===== config.mk =====
export PLATFORM = asap7
export DESIGN_NAME = booth_multiplier
export DESIGN_NICKNAME = d
export VERILOG_FILES = /design/src/rtl/booth_mult_pkg.sv /design/src/rtl/booth_step.sv /design/src/rtl/booth_multiplier.sv
export SDC_FILE = /design/constraint.sdc
export NUM_CORES = 1
export LEC_CHECK = 0
export CAP_MARGIN = 20
export CORE_MARGIN = 2
export CORE_UTILIZATION = 39
export CORNER = TC
export CTS_CLUSTER_DIAMETER = 5
export DETAILED_ROUTE_END_ITERATION = 12
export DONT_BUFFER_PORTS = 1
export SLEW_MARGIN = 20
export SYNTH_ARGS = -nofsm -noshare
export SYNTH_HDL_FRONTEND = slang
export SYNTH_SLANG_ARGS = --single-unit

===== constraint.sdc =====
# times in ps, capacitances in fF
create_clock -name i_clk -period 530 [get_ports i_clk]
set_clock_uncertainty 10 [all_clocks]
set_input_delay 79.5 -clock i_clk [delete_from_list [all_inputs] [get_ports i_clk]]
set_output_delay 79.5 -clock i_clk [all_outputs]
set_load 2 [all_outputs]

===== src/rtl/booth_mult_pkg.sv =====
// Shared width, counter width and FSM state encoding for the Booth multiplier.
package booth_mult_pkg;

  localparam int WIDTH = 32;
  localparam int CNT_W = $clog2(WIDTH);

  typedef enum logic [1:0] {
    IDLE = 2'd0,
    RUN  = 2'd1,
    DONE = 2'd2
  } state_t;

endpackage


===== src/rtl/booth_step.sv =====
// One radix-2 Booth iteration: conditional add/subtract of M into A, then an
// arithmetic right shift of {A, Q, q_m1}. Purely combinational.
module booth_step
  import booth_mult_pkg::*;
#(
  parameter int N = WIDTH
) (
  input  logic [N:0]   i_a,
  input  logic [N-1:0] i_q,
  input  logic         i_q_m1,
  input  logic [N:0]   i_m,
  output logic [N:0]   o_a,
  output logic [N-1:0] o_q,
  output logic         o_q_m1
);

  logic         w_sub;
  logic         w_en;
  logic [N:0]   w_addend;
  logic [N:0]   w_sum;

  // {Q0,q_m1} = 10 subtracts, 01 adds, 00/11 leaves A alone.
  assign w_sub    = i_q[0] & ~i_q_m1;
  assign w_en     = i_q[0] ^ i_q_m1;

  // Subtraction shares the adder: A + ~M + 1.
  assign w_addend = w_sub ? ~i_m : i_m;
  assign w_sum    = w_en ? (i_a + w_addend + {{N{1'b0}}, w_sub}) : i_a;

  // A is N+1 bits wide, so its top bit is the true sign even for -2^(N-1).
  assign o_a      = {w_sum[N], w_sum[N:1]};
  assign o_q      = {w_sum[0], i_q[N-1:1]};
  assign o_q_m1   = i_q[0];

endmodule


===== src/rtl/booth_multiplier.sv =====
// Sequential signed multiplier, one Booth step per clock. Operands are captured
// when start is accepted; the product register only changes on completion or
// reset.
module booth_multiplier
  import booth_mult_pkg::*;
#(
  parameter int N = WIDTH
) (
  input  logic           i_clk,
  input  logic           i_reset,
  input  logic           i_start,
  input  logic [N-1:0]   i_multiplicand,
  input  logic [N-1:0]   i_multiplier,
  output logic           o_busy,
  output logic           o_done,
  output logic [2*N-1:0] o_product
);

  localparam int CW = (N > 1) ? $clog2(N) : 1;

  state_t         r_state;
  state_t         w_state_next;
  logic [N:0]     r_a;
  logic [N:0]     r_m;
  logic [N-1:0]   r_q;
  logic           r_q_m1;
  logic [CW-1:0]  r_count;
  logic [2*N-1:0] r_product;

  logic [N:0]     w_a_next;
  logic [N-1:0]   w_q_next;
  logic           w_q_m1_next;
  logic           w_accept;
  logic           w_last;

  booth_step #(.N(N)) u_step (
    .i_a    (r_a),
    .i_q    (r_q),
    .i_q_m1 (r_q_m1),
    .i_m    (r_m),
    .o_a    (w_a_next),
    .o_q    (w_q_next),
    .o_q_m1 (w_q_m1_next)
  );

  assign w_last    = (r_count == CW'(N - 1));
  assign o_product = r_product;

  // State register; reset dominates any start in the same cycle.
  always_ff @(posedge i_clk) begin
    if (i_reset) begin
      r_state <= IDLE;
    end else begin
      r_state <= w_state_next;
    end
  end

  // Next-state, start acceptance and status outputs.
  always_comb begin
    w_state_next = r_state;
    w_accept     = 1'b0;
    o_busy       = 1'b0;
    o_done       = 1'b0;
    case (r_state)
      IDLE: begin
        if (i_start) begin
          w_accept     = 1'b1;
          w_state_next = RUN;
        end
      end
      RUN: begin
        o_busy = 1'b1;
        if (w_last) begin
          w_state_next = DONE;
        end
      end
      DONE: begin
        o_done = 1'b1;
        if (i_start) begin
          w_accept     = 1'b1;
          w_state_next = RUN;
        end else begin
          w_state_next = IDLE;
        end
      end
      default: begin
        w_state_next = IDLE;
      end
    endcase
  end

  // Operand capture, per-cycle Booth iteration and product latch on the final step.
  always_ff @(posedge i_clk) begin
    if (i_reset) begin
      r_a       <= '0;
      r_q       <= '0;
      r_q_m1    <= 1'b0;
      r_m       <= '0;
      r_count   <= '0;
      r_product <= '0;
    end else if (w_accept) begin
      r_a       <= '0;
      r_q       <= i_multiplier;
      r_q_m1    <= 1'b0;
      r_m       <= {i_multiplicand[N-1], i_multiplicand};
      r_count   <= '0;
    end else if (r_state == RUN) begin
      r_a       <= w_a_next;
      r_q       <= w_q_next;
      r_q_m1    <= w_q_m1_next;
      r_count   <= r_count + 1'b1;
      if (w_last) begin
        r_product <= {w_a_next[N-1:0], w_q_next};
      end
    end
  end

endmodule


===== asap7_excerpts/config.mk =====
# Excerpt of asap7/config.mk
# The design's config.mk overrides what is set with ?=.
export DONT_USE_CELLS          = *x1p*_ASAP7* *xp*_ASAP7*
export DONT_USE_CELLS          += SDF* ICG*
export IO_PLACER_H             ?= M4
export IO_PLACER_V             ?= M5
export MIN_ROUTING_LAYER       ?= M2
export MIN_CLK_ROUTING_LAYER   ?= M4
export MAX_ROUTING_LAYER       ?= M7

===== asap7_excerpts/tech.lef =====
# Excerpt of asap7/lef/asap7_tech_1x_201209.lef
LAYER M2
  TYPE ROUTING ;
  DIRECTION HORIZONTAL ;
  WIDTH 0.018 ;
  PITCH 0.045 0.036 ;
END M2
LAYER M3
  TYPE ROUTING ;
  DIRECTION VERTICAL ;
  PITCH 0.036 ;
  WIDTH 0.018 ;
END M3
LAYER M4
  TYPE ROUTING ;
  DIRECTION HORIZONTAL ;
  PITCH 0.048 ;
  WIDTH 0.024 ;
END M4
LAYER M5
  TYPE ROUTING ;
  DIRECTION VERTICAL ;
  PITCH 0.048 ;
  WIDTH 0.024 ;
END M5
LAYER M6
  TYPE ROUTING ;
  DIRECTION HORIZONTAL ;
  PITCH 0.064 ;
  WIDTH 0.032 ;
END M6
LAYER M7
  TYPE ROUTING ;
  DIRECTION VERTICAL ;
  PITCH 0.064 ;
  WIDTH 0.032 ;
  TYPE ROUTING ;
  DIRECTION VERTICAL ;
END M7
# Excerpt of asap7/lef/asap7sc7p5t_28_R_1x_220121a.lef
SITE asap7sc7p5t
  CLASS CORE ;
  SIZE 0.054 BY 0.270 ;
END asap7sc7p5t

===== asap7_excerpts/setRC.tcl =====
# Excerpt of asap7/setRC.tcl
# Resistance in kohm and capacitance in fF, per um of wire. Final timing uses extracted values instead.
set_layer_rc -layer M2 -resistance 4.62311E-02 -capacitance 1.84542E-01
set_layer_rc -layer M3 -resistance 3.63251E-02 -capacitance 1.53955E-01
set_layer_rc -layer M4 -resistance 2.03083E-02 -capacitance 1.89434E-01
set_layer_rc -layer M5 -resistance 1.93005E-02 -capacitance 1.71593E-01
set_layer_rc -layer M6 -resistance 1.18619E-02 -capacitance 1.76146E-01
set_layer_rc -layer M7 -resistance 1.25311E-02 -capacitance 1.47030E-01
set_wire_rc -signal -resistance 3.23151E-02 -capacitance 1.73323E-01
set_wire_rc -clock -resistance 5.13971E-02 -capacitance 1.44549E-01

===== asap7_excerpts/cells.lib =====
/* An excerpt, not the whole library; the values are those that the flow read. It holds, for a
   selection of cell families, the type with the most total area after synthesis of the first run.
   It also covers part of the worst setup path after synthesis of the first run. Delay tables are
   given for some arcs of that path, cut to the rows and columns near its slews and loads. Further
   tables are examples, with their first few index points only. Units and nominal conditions, the
   same in each file, are given once. Other cells, attributes and tables are omitted. */
/* asap7/lib/NLDM/asap7sc7p5t_AO_RVT_TT_nldm_211120.lib.gz */
library (asap7sc7p5t_AO_RVT_TT_nldm_211120) {
  delay_model : table_lookup;
  capacitive_load_unit (1,ff);
  leakage_power_unit : "1pW";
  time_unit : "1ps";
  voltage_unit : "1V";
  nom_temperature : 25;
  nom_voltage : 0.7;
  operating_conditions (PVT_0P7V_25C) {
    process : 1;
    temperature : 25;
    voltage : 0.7;
  }
  lu_table_template (delay_template_7x7_x1) {
    variable_1 : input_net_transition;
    variable_2 : total_output_net_capacitance;
  }
  cell (AO21x1_ASAP7_75t_R) {
    area : 0.08748;
    leakage_power () {
      value : 121.333;
    }
    pin (Y) {
      direction : output;
      function : "(A1 * A2) + (B)";
    }
    pin (A1) {
      direction : input;
      capacitance : 0.556025;
    }
    pin (A2) {
      direction : input;
      capacitance : 0.57002;
    }
    pin (B) {
      direction : input;
      capacitance : 0.570737;
    }
  }
  cell (AOI21x1_ASAP7_75t_R) {
    area : 0.11664;
    pin (Y) {
      direction : output;
      function : "(!A1 * !B) + (!A2 * !B)";
      timing () {
        related_pin : "A2";
        timing_sense : negative_unate;
        timing_type : combinational;
        cell_rise (delay_template_7x7_x1) {
          index_1 ("10, 20, 40");
          index_2 ("0.36, 0.72");
          values ( \
            "10.205, 11.6247", \
            "12.4691, 14.1163", \
            "15.6743, 17.6764" \
          );
        }
      }
    }
    pin (A1) {
      direction : input;
      capacitance : 1.11252;
    }
    pin (A2) {
      direction : input;
      capacitance : 0.963289;
    }
    pin (B) {
      direction : input;
      capacitance : 1.13437;
    }
  }
}
/* asap7/lib/NLDM/asap7sc7p5t_INVBUF_RVT_TT_nldm_220122.lib.gz */
library (asap7sc7p5t_INVBUF_RVT_TT_nldm_211120) {
  lu_table_template (delay_template_7x7_x1) {
    variable_1 : input_net_transition;
    variable_2 : total_output_net_capacitance;
  }
  cell (BUFx2_ASAP7_75t_R) {
    area : 0.0729;
    pin (Y) {
      direction : output;
      function : "A";
      timing () {
        related_pin : "A";
        timing_sense : positive_unate;
        timing_type : combinational;
        cell_fall (delay_template_7x7_x1) {
          index_1 ("5, 10, 20");
          index_2 ("2.88, 5.76");
          values ( \
            "21.5177, 26.7805", \
            "23.2247, 28.4881", \
            "26.8191, 32.0155" \
          );
        }
      }
    }
    pin (A) {
      direction : input;
      capacitance : 0.534279;
    }
  }
}
/* asap7/lib/NLDM/asap7sc7p5t_OA_RVT_TT_nldm_211120.lib.gz */
library (asap7sc7p5t_OA_RVT_TT_nldm_211120) {
  cell (OA211x2_ASAP7_75t_R) {
    area : 0.11664;
    leakage_power () {
      value : 158.446;
    }
    pin (Y) {
      direction : output;
      function : "(A1 * B * C) + (A2 * B * C)";
    }
    pin (A1) {
      direction : input;
      capacitance : 0.488092;
    }
    pin (A2) {
      direction : input;
      capacitance : 0.516908;
    }
    pin (B) {
      direction : input;
      capacitance : 0.393812;
    }
    pin (C) {
      direction : input;
      capacitance : 0.404454;
    }
  }
}
/* asap7/lib/NLDM/asap7sc7p5t_SEQ_RVT_TT_nldm_220123.lib */
library (asap7sc7p5t_SEQ_RVT_TT_nldm_220123) {
  power_lut_template (passive_power_template_7x1) {
    variable_1 : input_transition_time;
  }
  cell (DFFHQNx1_ASAP7_75t_R) {
    area : 0.2916;
    leakage_power () {
      value : 229.737;
    }
    pin (QN) {
      direction : output;
      function : "IQN";
    }
    pin (CLK) {
      direction : input;
      capacitance : 0.474736;
      internal_power () {
        when : "(!D * !QN)";
        fall_power (passive_power_template_7x1) {
          index_1 ("5, 10");
          values ( \
            "0.573837, 0.570405" \
          );
        }
      }
    }
    pin (D) {
      direction : input;
      capacitance : 0.558822;
    }
    ff (IQN,IQNN) {
      clocked_on : "CLK";
      next_state : "!D";
    }
  }
}
/* asap7/lib/NLDM/asap7sc7p5t_SIMPLE_RVT_TT_nldm_211120.lib.gz */
library (asap7sc7p5t_SIMPLE_RVT_TT_nldm_211120) {
  lu_table_template (delay_template_7x7_x1) {
    variable_1 : input_net_transition;
    variable_2 : total_output_net_capacitance;
  }
  cell (AND2x2_ASAP7_75t_R) {
    area : 0.08748;
    pin (Y) {
      direction : output;
      function : "(A * B)";
      timing () {
        related_pin : "B";
        timing_sense : positive_unate;
        timing_type : combinational;
        cell_rise (delay_template_7x7_x1) {
          index_1 ("20, 40");
          index_2 ("5.76, 11.52");
          values ( \
            "33.958, 45.7099", \
            "39.2134, 50.9233" \
          );
        }
      }
    }
    pin (A) {
      direction : input;
      capacitance : 0.483326;
    }
    pin (B) {
      direction : input;
      capacitance : 0.526322;
    }
  }
  cell (NAND2x1_ASAP7_75t_R) {
    area : 0.08748;
    leakage_power () {
      value : 91.2355;
    }
    pin (Y) {
      direction : output;
      function : "(!A) + (!B)";
    }
    pin (A) {
      direction : input;
      capacitance : 0.990183;
    }
    pin (B) {
      direction : input;
      capacitance : 0.990331;
    }
  }
  cell (NOR2x1_ASAP7_75t_R) {
    area : 0.08748;
    pin (Y) {
      direction : output;
      function : "(!A * !B)";
      timing () {
        related_pin : "A";
        timing_sense : negative_unate;
        timing_type : combinational;
        cell_rise (delay_template_7x7_x1) {
          index_1 ("10, 20, 40");
          index_2 ("0.72, 1.44");
          values ( \
            "11.0345, 13.9278", \
            "13.4771, 16.6966", \
            "16.7342, 20.6124" \
          );
        }
      }
    }
    pin (A) {
      direction : input;
      capacitance : 1.00136;
    }
    pin (B) {
      direction : input;
      capacitance : 1.01718;
    }
  }
  cell (OR4x1_ASAP7_75t_R) {
    area : 0.10206;
    pin (Y) {
      direction : output;
      function : "(A) + (B) + (C) + (D)";
      timing () {
        related_pin : "B";
        timing_sense : positive_unate;
        timing_type : combinational;
        cell_fall (delay_template_7x7_x1) {
          index_1 ("5, 10, 20");
          index_2 ("1.44, 2.88");
          values ( \
            "38.4063, 45.0185", \
            "39.434, 46.0291", \
            "41.6042, 48.1986" \
          );
        }
      }
    }
    pin (A) {
      direction : input;
      capacitance : 0.596175;
    }
    pin (B) {
      direction : input;
      capacitance : 0.551855;
    }
    pin (C) {
      direction : input;
      capacitance : 0.547777;
    }
    pin (D) {
      direction : input;
      capacitance : 0.567232;
    }
  }
}

; Cells and area after synthesis of the first run, for the excerpt's cell types
[synth_cells_by_type]
columns = lib_cell, n, area_um2
row1 = DFFHQNx1, 168, 48.989
row2 = OA211x2, 148, 17.263
row3 = NAND2x1, 115, 10.060
row4 = AO21x1, 106, 9.273
row5 = BUFx2, 114, 8.311
row6 = AOI21x1, 49, 5.715
row7 = AND2x2, 47, 4.112
row8 = NOR2x1, 41, 3.587
row9 = OR4x1, 18, 1.837
row10 = types not in the excerpt (33), 684, 70.465
row11 = all cells, 1490, 179.611

; Worst setup path after synthesis of the first run, arc by arc
; OpenSTA, ideal clock, no wires.
[synth_path_start]
kind = register -> register
launch_clock_arrival_ps = 0.0
[synth_arcs]
columns = lib_cell, arc, edge_in_out, input_transition_ps, load_cap_fF, cell_delay_ps, out_arrival_ps
row1 = DFFHQNx1, CLK->QN, rise->fall, 0.0, 3.81, 61.2, 61.2
row2 = INVx2, A->Y, fall->rise, 40.8, 5.17, 26.4, 87.6
row3 = AND2x2, B->Y, rise->rise, 31.3, 5.86, 37.1, 124.8
row4 = BUFx3, A->Y, rise->rise, 30.8, 6.34, 30.7, 155.4
row5 = BUFx2, A->Y, rise->rise, 23.0, 8.19, 37.2, 192.7
row6 = BUFx2, A->Y, rise->rise, 39.5, 7.49, 40.4, 233.1
row7 = XNOR2x2, B->Y, rise->fall, 36.8, 1.49, 41.7, 274.8
row8 = FAx1, CI->CON, fall->rise, 12.6, 1.56, 27.6, 302.4
row9 = INVx1, A->Y, rise->fall, 48.2, 0.59, 13.2, 315.6
row10 = AND3x1, A->Y, fall->fall, 14.7, 0.53, 16.5, 332.1
row11 = BUFx2, A->Y, fall->fall, 7.2, 5.34, 26.8, 358.9
row12 = OA211x2, A1->Y, fall->fall, 22.3, 1.77, 36.7, 395.6
row13 = OA211x2, A1->Y, fall->fall, 16.7, 0.55, 32.0, 427.6
row14 = OR4x1, B->Y, fall->fall, 12.5, 1.59, 40.7, 468.3
row15 = OA211x2, B->Y, fall->fall, 20.2, 1.00, 39.0, 507.3
row16 = NOR2x1, A->Y, fall->rise, 14.1, 0.94, 13.0, 520.3
row17 = XNOR2x2, B->Y, rise->fall, 15.5, 1.92, 38.3, 558.6
row18 = AOI21x1, A2->Y, fall->rise, 14.0, 0.56, 11.9, 570.5
[synth_capture]
t_arrival_ps = 570.5
required_time_ps = 499.1
setup_slack_ps = -71.4

==> results of run 1 <==
[cell usage after synthesis, drive strengths merged]
master    n
AO32      8
AND4      9
MAJ       5
OA21     72
AO22      9
OAI21    32
OA221     2
AO21    106
OA33      6
OA31     11
OR5       5
NOR3      5
AND3     62
AOI211    3
FA        2
XNOR2    56
AND5      3
AND2     47
OA211   148
AO221    35
OA222     1
AOI22     6
AO211     3
AOI21    49
NAND3     7
BUF     119
NOR2     41
AO31      6
NAND2   115
OR2      61
XOR2     26
OAI22     4
OR3      59
DFFHQN  168
OA22      9
AOI221    5
INV     167
OR4      18
[what timing repair did]
item / CTS / global route
setup buffers: 8 / 14
hold buffers: 7 / 17
setup endpoints to repair: 8 / 8
hold endpoints to repair: 31 / 17
pin swaps: 8 / 20
cloned: 2 / 1
gates resized for setup: 20 / 21
[critical path, delay by kind of cell, from the launching register on]
family	cells	cell delay (ps)
and+or+nand+nor	7	193
AOI/OAI and AO/OA	5	154
DFF	1	70
buffers and inverters	3	65
adders and majority gates	2	57
[worst max path at each step]
stage,start,end,slack [ps],depth (start not counted)
global placement,r_q_m1,o_product[63],-37,16
global route,r_q[0],o_product[63],-56,17
detailed placement,r_q_m1,o_product[63],-39,16
finish,r_q[0],o_product[63],-47,17
floorplan,r_q_m1,o_product[63],-23,17
CTS,r_q[0],o_product[63],-39,16
[layout make-up]
| cell class | instances | area (µm²) | share of cell area (%) |
|---|---|---|---|
| multi-input cells | 1036 | 114.5 | 56.36 |
| flip-flops and latches | 168 | 49.02 | 24.12 |
| inverters | 167 | 7.436 | 3.659 |
| repair inverters | 2 | 0.1458 | 0.07175 |
| well taps | 156 | 4.549 | 2.239 |
| repair buffers | 197 | 18.98 | 9.342 |
| clock inverters | 14 | 3.120 | 1.535 |
| clock buffers | 18 | 5.424 | 2.669 |
[sequential cells by signal, summed over array words and instances (netlist names)]
name	count
r_state	2
o_product	64
r_q_m1	1
r_q	32
r_count	5
r_m	32
r_a	32
[where the power goes]
| part | internal (W) | total (W) | switching [W] |
|---|---|---|---|
| logic | 0.000186 | 0.000368 | 0.000181 |
| registers | 0.000401 | 0.000422 | 0.0000211 |
| clock network | 0.000239 | 0.000438 | 0.000199 |
| total | 0.000826 | 0.00123 | 0.000401 |
[cell families after synthesis]
family,synth area share (%)
XOR/XNOR,7.322
flip-flops,27.27
AO/OA/AOI/OAI,33.90
AND/OR/NAND/NOR,21.88
buffers and inverters,9.035
adder cells (fa/ha/maj),0.5926
[metrics by stage]
step	util, %	hold WS, ps	total power, W	worst slack (ps)	setup TNS, ps
after floorplan	-	46.04	0.0007184	-23.30	-87.29
after global placement	41.98	47.53	0.0007778	-36.53	-131.6
after detailed placement	41.98	47.75	0.0007790	-39.30	-154.6
after CTS	44.32	0.3323	0.001219	-38.84	-109.5
after global routing	45.12	0.6045	0.001261	-56.13	-267.2
final	45.12	2.687	0.001227	-47.19	-171.2
[routing by layer]
metal	wire (µm)	GRT usage, %
M7	0	0
M6	1	0
M5	168	2.434
M4	468	2.926
M3	2328	17.18
M2	1929	20.28
==> results.cfg, run 1 <==
[clock_network]
clock_sinks = 168
tritoncts = done
worstSkewPairLatency_ps = 94
cts_max_level = 4
cts_buffer_depth = 2
clk_pin_slew_worst_paths_ps = 16
numCtsBuffers = 17
root_buffer = BUFx8

[worst_setup_path]
r2r_slack_ps = -47
cp_max_fo = 7
rr_worst_depth = 17
crit_slowest_cell = DFFHQNx2
reg2reg_from = r_q[0]
max_stage_delay_ps = 70
start_kind = register
critical_path_arrival_ps = 637
crit_chain = INVx4 > BUFx6f > AND3x1 > OR3x1 > OA211x2 > OR4x1 > BUFx3 > AO31x2 > OA211x2 > AND3x1 > OR3x1 > MAJx2 > OA21x2 > FAx1 > NOR2x1 > OR3x1 > OA211x2
r2r-end = o_product[63]
worst_setup_path_end_kind = register
cp.required_ps = 589
worstSetupPathType = reg -> reg

[die]
core_area_um2 = 450.3
io-pin-count = 133
die_x_um = 25.46
die_h_um = 25.46
die_area_um2 = 648.2
start_util_pct = 39.88
rows = 78

[cells_and_area]
fill_cells = 2311
layout_commonest_cell = DFFHQNx1
antennaDiodeCount = 0
post-route-cell-area_um2 = 203.2
final_cell_mix = DFFHQNx1, INVx1, OA211x2
syn_to_final_growth_pct = 13.13
layout-drive-gt1-share_pct = 43.38
stdcell_count = 1758
nNetsFinal = 1658

[synth]
yosysTopAreaCell = DFFHQNx1
netlist_instances = 1490
synth_area_leaders = DFFHQNx1, OA211x2, NAND2x1
synth_top_area_share_pct = 27.27
ys_seq_area_share_pct = 27.27
mappedNetlistArea_um2 = 179.6
synth.avg_cell_area_um2 = 0.1205
ys_warn_count = 1
synth-seq-cells = 168
synth_fp_nets = 1559
yosysUniqueCellTypes = 42

[timing]
period_minus_slack_ps = 577.2
setup_viol = 9
timing.slew.headroom_pct = 23.97
rsz0062_at_grt = true
finalHoldViolations = 0
fin_ws_ps = -47.19
drv_slew = 0
min_period_over_period_pct = 108.9
worstMarginPinSlew_ps = 243.3
fmax_mhz = 1733

[routing]
dr.pass1.iters = 4
via_per_inst = 8.253
route.vias.total = 14510
drt-initial-drc-count = 314
post_drt_wl_per_cell_um = 2.785
post-route-drc-count = 0
drtAntennaViolNets = 0
totalWireLength_um = 4896

[global_route]
overflow = 0
grt_first_pass_wirelength_um = 7134
track_usage_pct = 8.788
grt_pass1_vias = 12440
grt_max_degree = 93

[worst_hold_path]
hold_depth = 3
worstHoldStart = i_multiplier[17]
min_to = r_q[17]
hold_class = in -> reg

[power_and_ir_drop]
pwr_density_cell_nw_per_um2 = 6040
vdd_drop_max_uv = 3989
total_leakage_power_nw = 200.9

[placed_design]
gp_congestion = 0.5854
dpl_cell_area_um2 = 189.1
dpl.cell_count = 1677
io_buffer_count = 0
dpl.hpwl_um = 3566

[status]
violations = setup timing
status = finished with violations

[flow_run]
cap_viol_max_count = 0
(Power assumes the default switching activity.)
==> run 2, diff against run 1 <==
Settings changed: SYNTH_HIERARCHICAL from default to 1, SYNTH_MINIMUM_KEEP_SIZE from default to 0.
==> run 2 against run 1 <==
  * Via count is 15% lower
  * The run now ends clean
  * Non-clock buffer count is 52 lower
  * Clock power is 19% lower
  * Fmax is 13% higher
  * Sequential power hardly changed
  * Clock-buffer cell count is 7 higher
  * Critical path type unchanged
  * Synthesized cell count is 6.2% lower
==> results.cfg, run 2 <==
[worst_setup_path]
start_kind = register
worstSetupPathType = reg -> reg
critical_path_arrival_ps = 584
worst_setup_path_end_kind = register
cp_max_fo = 9
cp.required_ps = 603

[placed_design]
gp_congestion = 0.5608
dpl.cell_count = 1447
dpl.hpwl_um = 2694
io_buffer_count = 0

[timing]
rsz0062_at_grt = false
finalHoldViolations = 0
worstMarginPinSlew_ps = 219.8
timing.slew.headroom_pct = 31.32
min_period_over_period_pct = 96.50
period_minus_slack_ps = 511.5
setup_viol = 0
drv_slew = 0
fmax_mhz = 1955

[power_and_ir_drop]
seqPwrFrac_pct = 35.4
power.total_w = 0.001196
p_sw_share_pct = 32.42
p_comb_share_pct = 34.9
vdd_drop_max_uv = 2971
intPower_w = 0.0008080
pwr_density_cell_nw_per_um2 = 6518
total_leakage_power_nw = 165.4
power.switching_w = 0.0003878
clockPowerShare_pct = 29.6

[clock_network]
cts_setup_buffers = 0
clock_sinks = 169
tritoncts = done
root_buffer = BUFx4
numCtsBuffers = 17
cts_max_level = 4
worstSkewPairLatency_ps = 92
cts_resized = 0
cts_buffer_depth = 2
clk_pin_slew_worst_paths_ps = 17

[die]
die_h_um = 24.98
io-pin-count = 133
core_area_um2 = 434.5
die_area_um2 = 624.0
rows = 77
start_util_pct = 39.51
die_x_um = 24.98

[cells_and_area]
final_cell_mix = INVx1, DFFHQNx1, OA211x2
layout_commonest_cell = INVx1
antennaDiodeCount = 0
stdcell_count = 1603
syn_to_final_growth_pct = 6.888
largest_register_ffs = 64
nNetsFinal = 1504
layout-drive-gt1-share_pct = 39.89

[synth]
ys.flop_type = DFFHQNx1
ys_seq_area_share_pct = 28.71
synthTopCellsByCount = INVx1, DFFHQNx1, OA211x2
mappedNetlistArea_um2 = 171.7
synth.avg_cell_area_um2 = 0.1228
yosysTopAreaCell = DFFHQNx1
synth_top_area_share_pct = 28.71
synth_fp_nets = 1466
ys_warn_count = 33
synth-seq-cells = 169
yosysUniqueCellTypes = 47
netlist_instances = 1398
synth.most_common_cell = INVx1
ys_async_sr_fraction_pct = 0
synth_area_leaders = DFFHQNx1, OA211x2, XNOR2x2

[global_route]
track_usage_pct = 7.548
overflow = 0
grt_first_pass_wirelength_um = 6014
grt_pass1_vias = 11240
grt_max_degree = 99

[status]
status = complete, no violations

[routing]
post_drt_wl_per_cell_um = 2.437
totalWireLength_um = 3907
via_per_inst = 7.676
dr.pass1.iters = 4
drtAntennaViolNets = 0
drt-initial-drc-count = 273
post-route-drc-count = 0
route.vias.total = 12300

[worst_hold_path]
hold_class = in -> reg

[flow_run]
cap_viol_max_count = 0
[run 2: cell count changes after synthesis, moves of 18 or more]
cell,before,now
AOI21x1,49,14
OR2x2,61,17
AOI211x1,3,33
OAI21x1,32,14
AO221x1,35,9
INVx1,165,212
OR3x1,59,28
OA21x2,72,33
OA211x2,148,166
XNOR2x2,56,79
AND3x1,62,30
OAI22x1,4,34
[run 2: cells by family (layout without fill, tap and decap cells)]
group,after synthesis,count (layout),synth area share (%)
adders and majority gates,10,10,0.8069
xor gates and xnor gates,116,116,10.91
DFF,169,169,28.71
AOI/OAI and AO/OA,459,459,31.67
and+or+nand+nor,303,303,15.97
buffers and inverters,341,392,11.93
[run 2: per-stage QoR]
step | util [%] | setup TNS (ps) | area [µm²] | hold slack [ps] | setup slack (ps)
after floorplan | - | -386.4 | 172.4 | 46.55 | -45.78
after global placement | 38.55 | 0 | 167.5 | 47.68 | 31.30
after detailed placement | 38.55 | 0 | 167.5 | 47.43 | 25.03
after CTS | 41.68 | 0 | 181.1 | 0.9136 | 22.73
after global routing | 42.23 | 0 | 183.5 | 0.05053 | 6.026
final | 42.23 | 0 | 183.5 | 10.05 | 18.53
[run 2: worst max-delay path, cell delays in order, from the launching register on]
cell	delay [ps]
DFFHQNx1	59
INVx2	30
AND2x4	30
XNOR2x2	39
FAx1	32
AO21x1	24
OA211x2	28
OA211x2	34
OA211x2	29
OA21x2	30
OAI21x1	20
AO21x1	34
OR3x1	30
OA211x2	37
OA211x2	33
[run 2: final timing paths]
kind / startpoint / depth (start not counted) / endpoint / slack [ps]
max: r_q[0] / 14 / o_product[59] / 19
min: i_multiplier[0] / 3 / r_q[0] / 10
max reg2reg: r_q[0] / 14 / o_product[59] / 19
min reg2reg: r_q[29] / 1 / r_q[29] / 48
[run 2: layer usage]
metal	wire length (µm)	share of wire [%]	global-route usage, %	vias to the layer above
M7	0	0	0	-
M6	0	0	0	0
M5	88	2.3	1.818	0
M4	368	9.4	3.308	104
M3	1855	47	14.63	617
M2	1595	41	17.09	6794
M1	-	-	-	4789
[run 2: cell type report]
cell class | count | area (µm²)
clock buffers | 25 | 4.811
clock inverters | 7 | 1.648
fillers | 2131 | 251.0
inverters | 215 | 9.521
multi-input cells | 888 | 101.9
flip-flops and latches | 169 | 49.28
well taps | 154 | 4.491
repair buffers | 145 | 11.84
[run 2: what timing repair did]
action / in CTS / in global routing
endpoints found under the hold margin: 66 / 24
hold buffers: 98 / 24
setup endpoints to repair: 0 / 0
[run 2: power groups by stage]
stage	Sequential [W]	Clock, W	Combinational (W)
CTS	0.000424	0.000360	0.000413
finish	0.000424	0.000354	0.000418
detailed placement	0.000437	0	0.000389
global placement	0.000437	0	0.000387
floorplan	0.000435	0	0.000374
global route	0.000424	0.000374	0.000437
==> run 3, diff against run 2 <==
==> constraint.sdc (replaced) <==
# times in ps, capacitances in fF
create_clock -name i_clk -period 530 [get_ports i_clk]
set_clock_uncertainty 10 [all_clocks]
set_input_delay 0 -clock i_clk [delete_from_list [all_inputs] [get_ports i_clk]]
set_output_delay 0 -clock i_clk [all_outputs]
set_load 2 [all_outputs]
==> run 3 against run 2 <==
  * Final cell count increased by 20%
  * Combinational power increased by 18%
  * Clock power decreased by 5%
  * Register-to-register slack improved by 9 ps
  * Core utilization increased by 5.2 points
  * Critical path type unchanged
  * Highest routed layer unchanged
==> results.cfg, run 3 (synthesized netlist as in run 2, its figures left out) <==
[routing]
routed.top_layer = M5
drt-initial-drc-count = 265
wirelength_m2_um = 1696
route.m3.wl_um = 2078
route.vias.total = 13940
drtAntennaViolNets = 0
dr.pass1.iters = 6
post-route-drc-count = 0
wl_m4_um = 370
totalWireLength_um = 4240
via_per_inst = 7.227
post_drt_wl_per_cell_um = 2.198

[clock_network]
tritoncts = done
worstSkewPairLatency_ps = 100
numCtsBuffers = 17
clock_sinks = 169
cts_max_level = 4
clk_pin_slew_worst_paths_ps = 19
cts_resized = 0
root_buffer = BUFx4
cts_buffer_depth = 2
cts_setup_buffers = 0

[timing]
worstMarginPinSlew_ps = 239.3
period_minus_slack_ps = 502.0
timing.slew.headroom_pct = 25.21
min_period_over_period_pct = 94.72
setup_viol = 0
finalHoldViolations = 0
drv_slew = 0
rsz0062_at_grt = false
fmax_mhz = 1992

[power_and_ir_drop]
total_leakage_power_nw = 190.0
power.total_w = 0.001252
intPower_w = 0.0008399
p_sw_share_pct = 32.91
seqPwrFrac_pct = 33.8
power.switching_w = 0.0004121
p_comb_share_pct = 39.3
pwr_density_cell_nw_per_um2 = 6072
vdd_drop_max_uv = 2839
clockPowerShare_pct = 26.9

[worst_setup_path]
cp.required_ps = 608
start_kind = register
rr_worst_depth = 14
r2r-end = o_product[59]
worst_setup_path_end_kind = register
cp_max_fo = 9
r2r_slack_ps = 28
worstSetupPathType = reg -> reg
critical_path_arrival_ps = 580
setup.worst_path.start = r_q[0]
reg2reg_from = r_q[0]

[global_route]
grt_max_degree = 99
grt_first_pass_wirelength_um = 6288
overflow = 0
track_usage_pct = 7.783
grt_pass1_vias = 12180

[placed_design]
dpl.hpwl_um = 2693
dpl.cell_count = 1446
dpl_cell_area_um2 = 167.4
gp_congestion = 0.5609
io_buffer_count = 0

[cells_and_area]
nNetsFinal = 1831
fill_cells = 2091
final_cell_mix = BUFx2, INVx1, DFFHQNx1
syn_to_final_growth_pct = 20.12
largest_register_ffs = 64
stdcell_count = 1929
antennaDiodeCount = 0
layout_commonest_cell = BUFx2
layout-drive-gt1-share_pct = 50.93
post-route-cell-area_um2 = 206.2

[die]
core_area_um2 = 434.5
die_h_um = 24.98
die_area_um2 = 624.0
die_x_um = 24.98
start_util_pct = 39.51
io-pin-count = 133
rows = 77

[worst_hold_path]
hold_class = in -> reg
min_to = r_q[25]
hold_depth = 8
worstHoldStart = i_multiplier[25]

[status]
status = complete, no violations

[flow_run]
cap_viol_max_count = 0
## run 3: worst max path at each step
| stage | slack (ps) | cells after the start | endpoint |
|---|---|---|---|
| 2_1_floorplan | -46 | 20 | r_a[32] |
| 3_3_place_gp | 29 | 13 | o_product[56] |
| 3_5_place_dp | 24 | 13 | r_a[24] |
| 4_1_cts | 23 | 13 | r_a[24] |
| 5_1_grt | 15 | 13 | o_product[62] |
| 6_report | 28 | 14 | o_product[59] |
## run 3: critical path, stage by stage (launching register included)
cell and delay [ps]:
DFFHQNx1 60, INVx2 30, AND2x4 28, XNOR2x2 38
FAx1 32, AO21x1 25, OA211x2 29, OA211x2 34
OA211x2 29, OA21x2 30, OAI21x1 19, AO21x1 34
OR3x1 29, OA211x2 37, OA211x2 33
## run 3: stage by stage
stage	utilization, %	hold WS, ps	setup TNS (ps)	setup WS, ps
after global routing	47.46	0.5855	0	14.78
final	47.46	5.618	0	27.98
after CTS	44.89	-55.60	0	22.79
after global placement	38.53	-8.784	0	28.79
after detailed placement	38.53	-8.978	0	24.20
after floorplan	-	1.283	-386.4	-45.78
## run 3: power groups by stage
stage / sequential, W / combinational [W] / clock [W]
floorplan: 0.000435 / 0.000374 / 0
global placement: 0.000437 / 0.000388 / 0
detailed placement: 0.000437 / 0.000390 / 0
CTS: 0.000423 / 0.000452 / 0.000342
global route: 0.000424 / 0.000514 / 0.000355
finish: 0.000424 / 0.000492 / 0.000337
## run 3: per-layer routing
metal / global-route usage (%) / vias up
M3: 15.31 / 657
M1: - / 5440
M7: 0 / -
M2: 17.61 / 7753
M5: 1.920 / 0
M4: 3.109 / 91
M6: 0 / 0
## run 3: cell type report
| class | count | area, µm² | share of cell area, % |
|---|---|---|---|
| multi-input combinational | 888 | 101.9 | 49.42 |
| timing repair buffer | 472 | 35.17 | 17.05 |
| inverter | 215 | 9.521 | 4.617 |
| sequential | 169 | 49.28 | 23.90 |
| clock buffer | 19 | 4.010 | 1.944 |
| clock inverter | 12 | 1.837 | 0.8909 |
| tap | 154 | 4.491 | 2.178 |
## run 3: timing repair
action                                 4_1_cts  5_1_grt
setup endpoints to repair                    0        0
hold buffers                               299      153
endpoints found under the hold margin       71       37
